$ cat src/rtl/fire_expand_pkg.sv
// Shared constants, fixed-point types and the saturating-add helper for the
// fire4/fire5 expand-3x3 convolution engine.
package fire_expand_pkg;

  localparam int WIDTH      = 16;
  localparam int ACC_W      = 2 * WIDTH;
  localparam int KERNEL_DIM = 3;
  localparam int CHIN       = 32;
  localparam int CHOUT      = 128;
  localparam int WOUT       = 32;
  localparam int DSP_NO     = CHOUT;
  localparam int WINDOW_LEN = KERNEL_DIM * KERNEL_DIM * CHIN;

  typedef logic signed [WIDTH-1:0] pix_t;
  typedef logic signed [WIDTH-1:0] ker_t;
  typedef logic signed [ACC_W-1:0] acc_t;

  // The layer top requantises by keeping the sign and a 15-bit magnitude window.
  localparam int RQ_SIGN_BIT = 31;
  localparam int RQ_MAG_MSB  = 28;
  localparam int RQ_MAG_LSB  = 14;

  localparam acc_t ACC_MAX = {1'b0, {(ACC_W-1){1'b1}}};
  localparam acc_t ACC_MIN = {1'b1, {(ACC_W-1){1'b0}}};

  typedef struct packed {
    acc_t sum;
    logic ovf;
  } sat_add_t;

  // Signed add with overflow flag; clamps to the acc_t range when saturate is set.
  function automatic sat_add_t sat_add(input acc_t a, input acc_t b, input logic saturate);
    sat_add_t res;
    acc_t     sum;
    logic     pos_ovf;
    logic     neg_ovf;
    sum     = a + b;
    pos_ovf = ~a[ACC_W-1] & ~b[ACC_W-1] & sum[ACC_W-1];
    neg_ovf = a[ACC_W-1] & b[ACC_W-1] & ~sum[ACC_W-1];
    res.ovf = pos_ovf | neg_ovf;
    if (saturate && pos_ovf) begin
      res.sum = ACC_MAX;
    end else if (saturate && neg_ovf) begin
      res.sum = ACC_MIN;
    end else begin
      res.sum = sum;
    end
    return res;
  endfunction

endpackage

$ cat src/rtl/conv_mac_lane_if.sv
// Operand/result bundle between the layer top (master) and one MAC lane (slave).
interface conv_mac_lane_if #(
  parameter int WIDTH = fire_expand_pkg::WIDTH,
  parameter int ACC_W = fire_expand_pkg::ACC_W
);

  // No valid/ready pair: layer_en qualifies pix/ker every cycle, clr restarts
  // the window, and the lane can never stall, so there is no backpressure.
  logic                    clr;
  logic                    layer_en;
  logic signed [WIDTH-1:0] pix;
  logic signed [WIDTH-1:0] ker;
  logic signed [ACC_W-1:0] mul_out;
  logic                    ovf;

  modport master (
    output clr, layer_en, pix, ker,
    input  mul_out, ovf
  );

  modport slave (
    input  clr, layer_en, pix, ker,
    output mul_out, ovf
  );

endinterface

$ cat src/rtl/conv_mac_lane.sv
// One signed multiply-accumulate lane: combinational product, single
// accumulator register with clear, hold, wrap/saturate and sticky overflow.
module conv_mac_lane #(
  parameter int WIDTH    = fire_expand_pkg::WIDTH,
  parameter int ACC_W    = fire_expand_pkg::ACC_W,
  parameter bit SATURATE = 1'b0
) (
  input  logic           clk,
  input  logic           rst,
  conv_mac_lane_if.slave lane
);

  localparam int PW = 2 * WIDTH;

  localparam logic signed [ACC_W-1:0] ACC_MAX = {1'b0, {(ACC_W-1){1'b1}}};
  localparam logic signed [ACC_W-1:0] ACC_MIN = {1'b1, {(ACC_W-1){1'b0}}};

  generate
    if (ACC_W < PW) begin : g_bad_acc_w
      $error("conv_mac_lane: ACC_W must be at least 2*WIDTH");
    end
  endgenerate

  logic signed [PW-1:0]    w_pix_x;
  logic signed [PW-1:0]    w_ker_x;
  logic signed [PW-1:0]    w_prod;
  logic signed [ACC_W-1:0] w_prod_x;
  logic signed [ACC_W-1:0] w_sum;
  logic                    w_ovf_pos;
  logic                    w_ovf_neg;
  logic signed [ACC_W-1:0] w_acc_next;

  logic signed [ACC_W-1:0] r_acc;
  logic                    r_ovf;

  // Widen before multiplying so the full 2*WIDTH product is kept.
  assign w_pix_x  = PW'(lane.pix);
  assign w_ker_x  = PW'(lane.ker);
  assign w_prod   = w_pix_x * w_ker_x;
  assign w_prod_x = ACC_W'(w_prod);

  assign w_sum     = r_acc + w_prod_x;
  assign w_ovf_pos = ~r_acc[ACC_W-1] & ~w_prod_x[ACC_W-1] &  w_sum[ACC_W-1];
  assign w_ovf_neg =  r_acc[ACC_W-1] &  w_prod_x[ACC_W-1] & ~w_sum[ACC_W-1];

  always_comb begin
    w_acc_next = w_sum;
    if (SATURATE && w_ovf_pos) begin
      w_acc_next = ACC_MAX;
    end else if (SATURATE && w_ovf_neg) begin
      w_acc_next = ACC_MIN;
    end
  end

  // A clear with layer_en loads the current product so no sample is dropped
  // between consecutive windows.
  always_ff @(posedge clk) begin
    if (rst) begin
      r_acc <= '0;
      r_ovf <= 1'b0;
    end else if (lane.clr) begin
      r_acc <= lane.layer_en ? w_prod_x : '0;
      r_ovf <= 1'b0;
    end else if (lane.layer_en) begin
      r_acc <= w_acc_next;
      if (w_ovf_pos || w_ovf_neg) begin
        r_ovf <= 1'b1;
      end
    end
  end

  assign lane.mul_out = r_acc;
  assign lane.ovf     = r_ovf;

endmodule

$ cat src/flat_wrapper.sv
// flat-port wrapper written by rule: the top's interface ports become plain ports
module conv_mac_lane_flat 
#(
  parameter int WIDTH    = fire_expand_pkg::WIDTH,
  parameter int ACC_W    = fire_expand_pkg::ACC_W,
  parameter bit SATURATE = 1'b0
)
  (clk, rst, lane_clr, lane_layer_en, lane_pix, lane_ker, lane_mul_out, lane_ovf);
  conv_mac_lane_if #(.WIDTH(WIDTH), .ACC_W(ACC_W)) lane_i ();
  input  logic clk;
  input  logic rst;
  input wire logic [$bits(lane_i.clr)-1:0] lane_clr;
  input wire logic [$bits(lane_i.layer_en)-1:0] lane_layer_en;
  input wire logic [$bits(lane_i.pix)-1:0] lane_pix;
  input wire logic [$bits(lane_i.ker)-1:0] lane_ker;
  output wire logic [$bits(lane_i.mul_out)-1:0] lane_mul_out;
  output wire logic [$bits(lane_i.ovf)-1:0] lane_ovf;
  assign lane_i.clr = lane_clr;
  assign lane_i.layer_en = lane_layer_en;
  assign lane_i.pix = lane_pix;
  assign lane_i.ker = lane_ker;
  assign lane_mul_out = lane_i.mul_out;
  assign lane_ovf = lane_i.ovf;
  conv_mac_lane #(.WIDTH(WIDTH), .ACC_W(ACC_W), .SATURATE(SATURATE)) u_core (.clk(clk), .rst(rst), .lane(lane_i));
endmodule
$ cat config.mk
export PLATFORM = asap7
export DESIGN_NAME = conv_mac_lane_flat
export DESIGN_NICKNAME = d
export VERILOG_FILES = /design/src/rtl/fire_expand_pkg.sv /design/src/rtl/conv_mac_lane_if.sv /design/src/rtl/conv_mac_lane.sv /design/src/flat_wrapper.sv
export SDC_FILE = /design/constraint.sdc
export NUM_CORES = 1
export LEC_CHECK = 0
export BUFFER_PORTS_ARGS = -buffer_cell BUFx4_ASAP7_75t_R
export CAP_MARGIN = 40
export CORE_MARGIN = 1.2
export CORE_UTILIZATION = 55
export CORNER = WC
export CTS_BUF_LIST = BUFx16f_ASAP7_75t_R
export CTS_CLUSTER_DIAMETER = 20
export DETAILED_ROUTE_END_ITERATION = 7
export GPL_TIMING_DRIVEN = 0
export PLACE_DENSITY = 0.83
export RECOVER_POWER = 25
export SLEW_MARGIN = 15
export SYNTH_ARGS = -nofsm -noshare
export SYNTH_HDL_FRONTEND = slang
export SYNTH_SLANG_ARGS = --single-unit
export TNS_END_PERCENT = 20
$ cat constraint.sdc
# times in ps, capacitances in fF
create_clock -name clk -period 2330 [get_ports clk]
set_input_delay 349.5 -clock clk [delete_from_list [all_inputs] [get_ports clk]]
set_output_delay 349.5 -clock clk [all_outputs]
set_load 1 [all_outputs]
# Word-level counts from Yosys, hierarchy flattened

Cells that the tools add are included.

Add/sub/neg operators: 1
$mul: 1
Mux-type cells: 3
Bitwise operators: 7
Reductions and logical operators: 4

Operators by type and width:

| cell                                           | number |
|---|---|
| 32-bit two-way mux                             | 3 |
| 32-bit adder                                   | 1 |
| 16-bit by 16-bit multiplier with 32-bit output | 1 |
| 1-bit bitwise AND                              | 4 |
| 1-bit inverter                                 | 3 |
| 2-bit AND reduction                            | 1 |
| 2-bit nonzero test                             | 1 |
| 2-bit OR reduction                             | 1 |
| 1-bit logical OR                               | 1 |

Register bits: 33
Input bits: 36
Output and inout bits: 33
Logic and storage cells: 18

# Longest topological paths before layout

Gate-level depths: netlist (run 1).

Depth after elaboration: 6
Gate-level depth with buffers: 33
Depth with buffers taken out: 28

# Worst setup path after synthesis (run 1)

OpenSTA, ideal clock, no wires.

Path kind: input to register
Start point: in lane_pix[2]
End point: reg u_core.r_ovf (netlist: u_core.lane.ovf)
Library setup time: 8.2 ps
Arrival: 2026.9 ps
Required time: 2321.8 ps
Slack: 294.9 ps
Cell stages on the path: 32
Buffers on the path: 5
Cells stage by stage: BUFx2 -> BUFx2 -> AND2x2 -> FAx1 -> INVx1 -> BUFx2 -> XNOR2x2 -> XOR2x2 -> FAx1 -> INVx1 -> FAx1 -> AOI211x1 -> OA211x2 -> OA31x2 -> FAx1 -> MAJx2 -> MAJx2 -> AO221x1 -> AO221x1 -> OA211x2 -> OR2x2 -> XNOR2x2 -> OR4x1 -> AND2x2 -> OR5x1 -> AO21x1 -> OA21x2 -> BUFx6f -> OA211x2 -> AO22x1 -> AO32x1 -> BUFx3

Longest elaborated chain between the ends: 6
Elaborated cells between the ends (all ways): 10
Classes of those cells: 1 x add/sub; 1 x mul; 6 x bitwise; 2 x reduce/logical

RTL lines:

| item                                                | RTL line                                 | source |
|---|---|---|
| start: declaration                                  | flat_wrapper.sv:14                       | `input wire logic [$bits(lane_i.pix)-1:0] lane_pix;` |
| 16-bit by 16-bit multiplier with 32-bit output *    | conv_mac_lane.sv:39                      | `assign w_prod = w_pix_x * w_ker_x;` |
| 32-bit adder or 1-bit inverter (tied branches)      | conv_mac_lane.sv:42, conv_mac_lane.sv:43 |  |
| 1-bit inverter or 1-bit bitwise AND (tied branches) | conv_mac_lane.sv:44, conv_mac_lane.sv:43 |  |
| 1-bit bitwise AND (on tied branches)                | conv_mac_lane.sv:44, conv_mac_lane.sv:43 |  |
| 1-bit logical OR *                                  | conv_mac_lane.sv:66                      | `if (w_ovf_pos \|\| w_ovf_neg) begin` |
| 2-bit AND reduction (no source line) *              | n/a                                      |  |
| end signal: assignment                              | conv_mac_lane.sv:60                      | `r_ovf <= 1'b0;` |
| end signal: assignment                              | conv_mac_lane.sv:63                      | `r_ovf <= 1'b0;` |
| end signal: assignment                              | conv_mac_lane.sv:67                      | `r_ovf <= 1'b1;` |
| end: declaration                                    | conv_mac_lane.sv:34                      | `logic r_ovf;` |

Every way passes the cells marked *; elsewhere a longest branch is shown, timed or not.
A chain may end at the register's enable or synchronous reset.

# Worst setup path in the final report (run 1)

Ends and elaborated chain as after synthesis.

==> results of run 1 <==
[area by class of cell]
class	count	share of cell area, %
clock inverter	3	0.0756
tap	146	1.84
multi-input combinational	1445	78.7
clock buffer	5	0.693
buffer	112	3.65
sequential	33	4.16
timing repair buffer	55	2.43
inverter	445	8.41
[Yosys cell counts, types with 32 or more instances]
cell and instances:
XOR2x2 62, NAND2x1 69, MAJx2 59, INVx1 445
OA21x2 50, FAx1 237, DFFHQNx1 33, BUFx2 103
OR3x1 44, XNOR2x2 116, AO21x1 73, AND3x1 44
NOR2x1 81, AND2x2 290, OR4x1 39, OR2x2 50
OA211x2 32
[logic make-up after synthesis]
| logic type | count (synthesis) | share of synthesized area [%] |
|---|---|---|
| AND/OR/NAND/NOR | 672 | 27.9 |
| adder cells (fa/ha/maj) | 296 | 25.5 |
| flip-flops | 33 | 4.38 |
| XOR/XNOR | 181 | 13.2 |
| AO/OA/AOI/OAI | 296 | 16.3 |
| buffers and inverters | 557 | 12.7 |
[worst reg2reg max path: cells and delay by family (launching register included)]
kind / cells / stage delay, ps
AOI/OAI and AO/OA: 9 / 436
adders and majority gates: 5 / 275
buffers and inverters: 6 / 206
DFF: 1 / 93
and+or+nand+nor: 5 / 271
[cell usage in the layout (no fill, tap or decap), types with 50 or more instances in the layout]
master	instances
BUFx2	104
AND2x2	290
XNOR2x2	116
XOR2x2	62
NOR2x1	81
INVx1	446
NAND2x1	69
OA21x2	50
MAJx2	59
BUFx4	55
FAx1	237
AO21x1	73
OR2x2	50
[worst paths after layout]
check / startpoint / to / slack (ps) / depth (start not counted)
min reg2reg: u_core.lane.mul_out[0] / u_core.lane.mul_out[0] / 111 / 2
max: lane_pix[2] / u_core.lane.ovf / 101 / 30
min: u_core.lane.mul_out[0] / u_core.lane.mul_out[0] / 111 / 2
max reg2reg: u_core.lane.mul_out[0] / u_core.lane.ovf / 1045 / 25
[state kept, by name (all words and copies together), names as in the netlist]
register	flops
u_core.lane.mul_out	32
u_core.lane.ovf	1
[through the flow]
step	hold WS, ps	instance area, um^2	instances	worst slack (ps)	util (%)
after floorplan	99.2	220	2035	295	-
after global placement	102	230	2236	89.0	58.5
after detailed placement	105	230	2236	65.6	58.5
after CTS	108	231	2244	118	58.9
after global routing	112	231	2244	30.2	58.9
final	111	231	2244	101	58.9
[per-layer routing]
metal / GRT usage [%] / up-vias / share of wire (%)
M1: - / 5994 / -
M2: 27.3 / 9479 / 33
M3: 25.6 / 1224 / 53
M4: 1.69 / 71 / 12
M5: 1.33 / 0 / 1.5
M6: 0 / 0 / 0
M7: 0 / - / 0
==> metrics.txt, run 1 <==
cts bufs inserted 5; wire length on M3 2550 um; n_diodes 0; post-DP HPWL 4120 um; syn_nets 2308; Slew @ Worst Pin 240 ps; first-pass GRT wire length 7820 um; FP Rows 73; Post-CTS Setup Bufs 0; Syn-to-layout area delta 5.27%; synthesized flop and latch total 33; GRT overflow 0; post-cts sizing count 0; crit path kind primary input to flip-flop; Pins Over Slew Limit 0; Die Wd 22.4 um; Tcrit/Tclk final 95.7%; final hold violations 0; hold crit path type flip-flop to flip-flop; Synth Cell Area 220 um^2; Die Span Y 22.4 um; Worst path max stage delay 207 ps; area of the multi-input gates 182 um^2; DR vias/cell 7.47; Post-synth top flop DFFHQNx1; Max Clock Skew 4.17 ps; Max-cap violations 0; sequential element share of the synthesized area 4.38%; Core Region 393 um^2; input/output buffers 55; nature of the critical path startpoint primary input; cts-stage hold buffer count 0; mean post-synth cell area 0.108 um^2; fmax 449 MHz; Worst-Skew Late Latency 57 ps; Ports 69; CTS tree built; Post-DRT Antenna Nets 0; Avg WL per Cell 2.14 um; max_slew headroom 24.9%; Root Driver BUFx16f; die area 501 um^2; clock tree buffer depth 2; Unique masters post-synth 43; initial core utilization 56.0%; # fillers 1961; Yosys warnings 1; top cells by area, synth FAx1, AND2x2, INVx1, XNOR2x2, XOR2x2; layout cell share with drive strength beyond 1 41.1%; CTS sink cnt 33; routability cong. 0.624; drt total wl 4790 um; CP required 2379 ps; Worst-path clk slew 15 ps; Setup crit end kind flip-flop; sequential cell area 9.62 um^2; largest net degree at the start of global routing 11; Buf+Inv Stages, Crit Path 9; crit path DAT 2279 ps; Overall Global Routing Usage 11.6%; Top delay family on crit path adder cells; DR pass1 iterations 4; Cells after Synth 2035; critical path peak fanout 10; asr flop ratio synth 0%; initial drt markers 411; status complete, no violations; area leader, netlist FAx1; Final nets 2370; Final Critical Period 2229 ps; final setup fails 0; WL M4 586 um; RSZ-0062 raised after global routing no; via count 16800; Synth top area share 22.0%; M2 WL 1580 um; residual DRC count 0; vias in the first global route 15800; slowest CP cell FAx1; H-tree depth 2; setup TNS 0 ps
Power of run 1 is not shown: default switching activity piles up to over one toggle a cycle in this logic, so the estimate is an artifact.
==> run 2, diff against run 1 <==
PLACE_DENSITY = 0.86   (was 0.83)
clock period = 1800 ps   (was 2330 ps; I/O delays follow)
==> run 2 against run 1 <==
  * Critical path depth grew 3
  * First-iteration DRC count up 4.9%
  * Global-route usage barely moved
  * Critical endpoint is now u_core.lane.mul_out[27]
  * Worst hold slack worse by 7.9 ps
  * Flip-flop and latch count unchanged
  * Non-clock buffer count increased by 86
  * Wire length up 4.2%
  * Clock skew is 0.81 ps lower
  * Register-to-register slack got worse by 510 ps
  * Setup slack worse by 84 ps
  * Cell area grew 4.5%
  * Utilization grew 2.6 points
==> metrics.txt, run 2 (synthesis results as in run 1) <==
status complete, no violations (unchanged); commonest non-fill, non-tap cell in the layout INVx1 (unchanged); vias in the first global route 16000 (was 15800); Final nets 2456 (was 2370); Max-cap violations 0 (unchanged); RR Startpoint u_core.lane.mul_out[0] (unchanged); pre-CTS setup slack -280 ps (was 65.6 ps); CP required 1835 ps (was 2379 ps); Max Clock Skew 3.35 ps (was 4.17 ps); Core Region 393 um^2 (unchanged); most frequent cells in the layout INVx1, AND2x2, FAx1 (unchanged); Worst-path clk slew 15 ps (about the same); post-DP HPWL 4150 um (was 4120 um); Setup crit end kind flip-flop (unchanged); critical path peak fanout 11 (was 10); max_slew headroom 25.5% (was 24.9%); Layout Cells excl Fill 2330 (was 2244); final hold violations 0 (unchanged); H-tree depth 2 (unchanged); routability cong. 0.627 (was 0.624); DR vias/cell 7.47 (about the same); Die Wd 22.4 um (unchanged); clock tree buffer depth 2 (unchanged); CTS sink cnt 33 (unchanged); Worst path max stage delay 86 ps (was 207 ps); Top delay family on crit path compound AO/OA/AOI/OAI gates (was adder cells); first-pass GRT wire length 7810 um (was 7820 um); Avg WL per Cell 2.14 um (about the same); Buf+Inv Stages, Crit Path 7 (was 9); Slew @ Worst Pin 238 ps (was 240 ps); Overall Global Routing Usage 11.6% (about the same); Die Span Y 22.4 um (unchanged); residual DRC count 0 (unchanged); initial core utilization 56.0% (unchanged); cts bufs inserted 5 (unchanged); Tcrit/Tclk final 99.1%; dpl cells 2236 (unchanged); nature of the critical path startpoint primary input (unchanged); Syn-to-layout area delta 10.0% (was 5.27%); RSZ-0062 raised after global routing yes (was no); Post-DRT Antenna Nets 0 (unchanged); wire length on M3 2680 um (was 2550 um); hold crit path type flip-flop to flip-flop (unchanged); Worst-Skew Late Latency 56 ps (was 57 ps); CP startpoint lane_pix[2] (unchanged); Final Critical Period 1783 ps; Pins Over Slew Limit 0 (unchanged); via count 17400 (was 16800); DR pass1 iterations 4 (unchanged); slowest CP cell OR5x1 (was FAx1); Hold Slack 103 ps (was 111 ps); max reg flops 32 (unchanged); drt total wl 4990 um (was 4790 um); initial drt markers 431 (was 411); fmax 561 MHz; GRT overflow 0 (unchanged); Root Driver BUFx16f (unchanged); Ports 69 (unchanged); cts-stage hold buffer count 0 (unchanged); # fillers 1805 (was 1961); final setup fails 0 (unchanged); crit path kind primary input to flip-flop (unchanged); hold_sp u_core.lane.ovf (was u_core.lane.mul_out[0]); input/output buffers 55 (unchanged); M2 WL 1600 um (was 1580 um); FP Rows 73 (unchanged); crit path DAT 1818 ps (was 2279 ps); CTS tree built (unchanged); Setup WS post-layout 17.0 ps (was 101 ps); layout cell share with drive strength beyond 1 43.9% (was 41.1%); WL M4 614 um (was 586 um); n_diodes 0 (unchanged); die area 501 um^2 (unchanged); largest net degree at the start of global routing 20 (was 11)
run 2: changes by cell type in the layout (fill, tap and decap cells not counted), sizes merged:
cell	before	now
BUF	172	258
run 2: worst register-to-register path, delay by kind of cell, from the launching register on:
kind / cells / stage delay, ps
adder cells (fa/ha/maj): 5 / 278
buffers and inverters: 5 / 194
AO/OA/AOI/OAI: 8 / 387
flip-flops: 1 / 91
AND/OR/NAND/NOR: 6 / 300
run 2: repair_timing:
item / CTS / global route
setup buffers: 44 / 54
gates resized for setup: 36 / 50
setup endpoints to repair: 21 / 12
pin swaps: 42 / 59
gates cloned: 0 / 3
run 2: final timing paths:
kind                        endpoint  depth (start not counted)  slack, ps
min reg2reg          u_core.lane.ovf                          2        103
min                  u_core.lane.ovf                          2        103
max          u_core.lane.mul_out[27]                         33         17
max reg2reg  u_core.lane.mul_out[27]                         24        531
run 2: metrics by stage:
step / area (um^2) / TNS, ps / util, %
after floorplan: 221 / -366 / -
after global placement: 231 / -3626 / 58.7
after detailed placement: 231 / -3965 / 58.7
after CTS: 236 / 0 / 60.1
after global routing: 242 / -84.9 / 61.6
final: 242 / 0 / 61.6
run 2: cell type report:
cell class	count	area (um^2)	share of cell area, %
Inverter	445	19.6	8.09
Sequential cell	33	9.62	3.98
Multi-Input combinational cell	1445	183	75.6
Tap cell	146	4.26	1.76
Buffer	97	9.43	3.90
Clock inverter	3	0.160	0.0663
Timing Repair Buffer	156	14.5	5.99
Clock buffer	5	1.60	0.663
run 2: routing by layer:
layer	GRT usage, %	up-vias	part of all wire, %
M1	-	6163	-
M2	26.5	9731	32
M3	25.7	1416	54
M4	1.72	92	12
M5	1.73	2	1.9
M6	0	0	0
M7	0	-	0
Power of run 2 is left out for the same reason.
==> run 3, diff against run 2 <==
CTS_CLUSTER_DIAMETER = default   (was 20)
PLACE_DENSITY = 0.83   (was 0.86)
clock period = 2150 ps   (was 1800 ps; I/O delays follow)
==> run 3 against run 2 <==
  * Cell area is 4.1% lower
  * First-iteration DRC count decreased by 0.46%
  * Non-clock buffer count fell by 79
  * Wire length decreased by 3.9%
==> metrics.txt, run 3 (synthesis results as in run 1) <==
status complete, no violations (unchanged); Overall Global Routing Usage 11.6% (about the same); Pins Over Slew Limit 0 (unchanged); nature of the critical path startpoint primary input (unchanged); CTS tree built (unchanged); Max-cap violations 0 (unchanged); Hold Slack 111 ps (was 103 ps); Worst-Skew Late Latency 56 ps (about the same); area of the multi-input gates 182 um^2 (was 183 um^2); n_diodes 0 (unchanged); Die Span Y 22.4 um (unchanged); Tcrit/Tclk final 96.9%; Core Region 393 um^2 (unchanged); initial drt markers 429 (was 431); dpl cells 2236 (unchanged); crit path DAT 2131 ps (was 1818 ps); final instance area 232 um^2 (was 242 um^2); post-cts sizing count 0 (was 36); layout cell share with drive strength beyond 1 41.3% (was 43.9%); crit path kind primary input to flip-flop (unchanged); slowest CP cell FAx1 (was OR5x1); RSZ-0062 raised after global routing no (was yes); hold crit path type flip-flop to flip-flop (unchanged); DR pass1 iterations 4 (unchanged); vias in the first global route 15800 (was 16000); GRT overflow 0 (unchanged); Syn-to-layout area delta 5.53% (was 10.0%); CTS sink cnt 33 (unchanged); Die Wd 22.4 um (unchanged); commonest non-fill, non-tap cell in the layout INVx1 (unchanged); max_slew headroom 25.9% (was 25.5%); Ports 69 (unchanged); final hold violations 0 (unchanged); DP Area 230 um^2 (was 231 um^2); Max Clock Skew 3.20 ps (was 3.35 ps); Setup crit end kind flip-flop (unchanged); Post-DRT Antenna Nets 0 (unchanged); Avg WL per Cell 2.13 um (was 2.14 um); M2 WL 1570 um (was 1600 um); CP required 2199 ps (was 1835 ps); wire length on M3 2560 um (was 2680 um); Final nets 2377 (was 2456); initial core utilization 56.0% (unchanged); Layout Cells excl Fill 2251 (was 2330); Root Driver BUFx16f (unchanged); DR vias/cell 7.43 (was 7.47); largest net degree at the start of global routing 11 (was 20); # fillers 1961 (was 1805); FP Rows 73 (unchanged); cts bufs inserted 5 (unchanged); post-DP HPWL 4120 um (was 4150 um); max reg flops 32 (unchanged); Worst path max stage delay 117 ps (was 86 ps); clock tree buffer depth 2 (unchanged); die area 501 um^2 (unchanged); final setup fails 0 (unchanged); routability cong. 0.624 (was 0.627); input/output buffers 55 (unchanged); most frequent cells in the layout INVx1, AND2x2, FAx1 (unchanged); sequential cell area 9.62 um^2 (unchanged); H-tree depth 2 (unchanged); residual DRC count 0 (unchanged); Worst-path clk slew 15 ps (about the same); most used cell, CP FAx1; fmax 480 MHz; via count 16700 (was 17400); Final Critical Period 2082 ps; drt total wl 4800 um (was 4990 um); critical path peak fanout 10 (was 11); cts-stage hold buffer count 0 (unchanged); first-pass GRT wire length 7810 um (unchanged); Top Metal Used M5; WL M4 593 um (was 614 um); Slew @ Worst Pin 237 ps (was 238 ps)
## run 3: changes by cell type in the layout (fill, tap and decap cells not counted), sizes merged
cell	change
BUF	-79
## run 3: worst paths after layout
| path | from | endpoint | slack [ps] | depth (start not counted) |
|---|---|---|---|---|
| worst max-delay path | lane_pix[2] | u_core.lane.ovf | 68 | 35 |
| worst min-delay path | u_core.lane.mul_out[0] | u_core.lane.mul_out[0] | 111 | 2 |
| worst max register to register | u_core.lane.mul_out[0] | u_core.lane.ovf | 867 | 25 |
| worst min register to register | u_core.lane.mul_out[0] | u_core.lane.mul_out[0] | 111 | 2 |
## run 3: per-layer routing
layer | vias up | GRT usage [%]
M1 | 6007 | -
M2 | 9366 | 27.3
M5 | 0 | 1.33
M3 | 1266 | 25.6
M6 | 0 | 0
M4 | 75 | 1.69
M7 | - | 0
## run 3: final cells by class
class                      count  area share, %
multi-input combinational   1445           78.5
inverter                     445           8.39
buffer                       112           3.65
clock buffer                   5          0.691
tap                          146           1.84
clock inverter                 3         0.0754
sequential                    33           4.15
timing repair buffer          62           2.67
## run 3: through the flow
stage / utilization (%) / worst slack (ps) / setup TNS, ps
after global placement: 58.5 / -64.0 / -211
after CTS: 59.0 / 13.3 / 0
final: 59.1 / 67.7 / 0
after detailed placement: 58.5 / -87.4 / -401
after global routing: 59.1 / 16.7 / 0
after floorplan: - / 142 / 0
## run 3: repair_timing
action / CTS / global route
setup endpoints to repair: 4 / 6
setup buffers: 2 / 5
gates cloned: 0 / 0
hold endpoints to repair: 0 / 0
pin swaps: 1 / 3
## run 3: critical path, delay by kind of cell
kind                     cells  cell delay [ps]
XOR/XNOR                     3              178
buffers and inverters       10              409
AND/OR/NAND/NOR              6              349
AO/OA/AOI/OAI               10              461
adder cells (fa/ha/maj)      6              400
Power of run 3 is left out for the same reason.
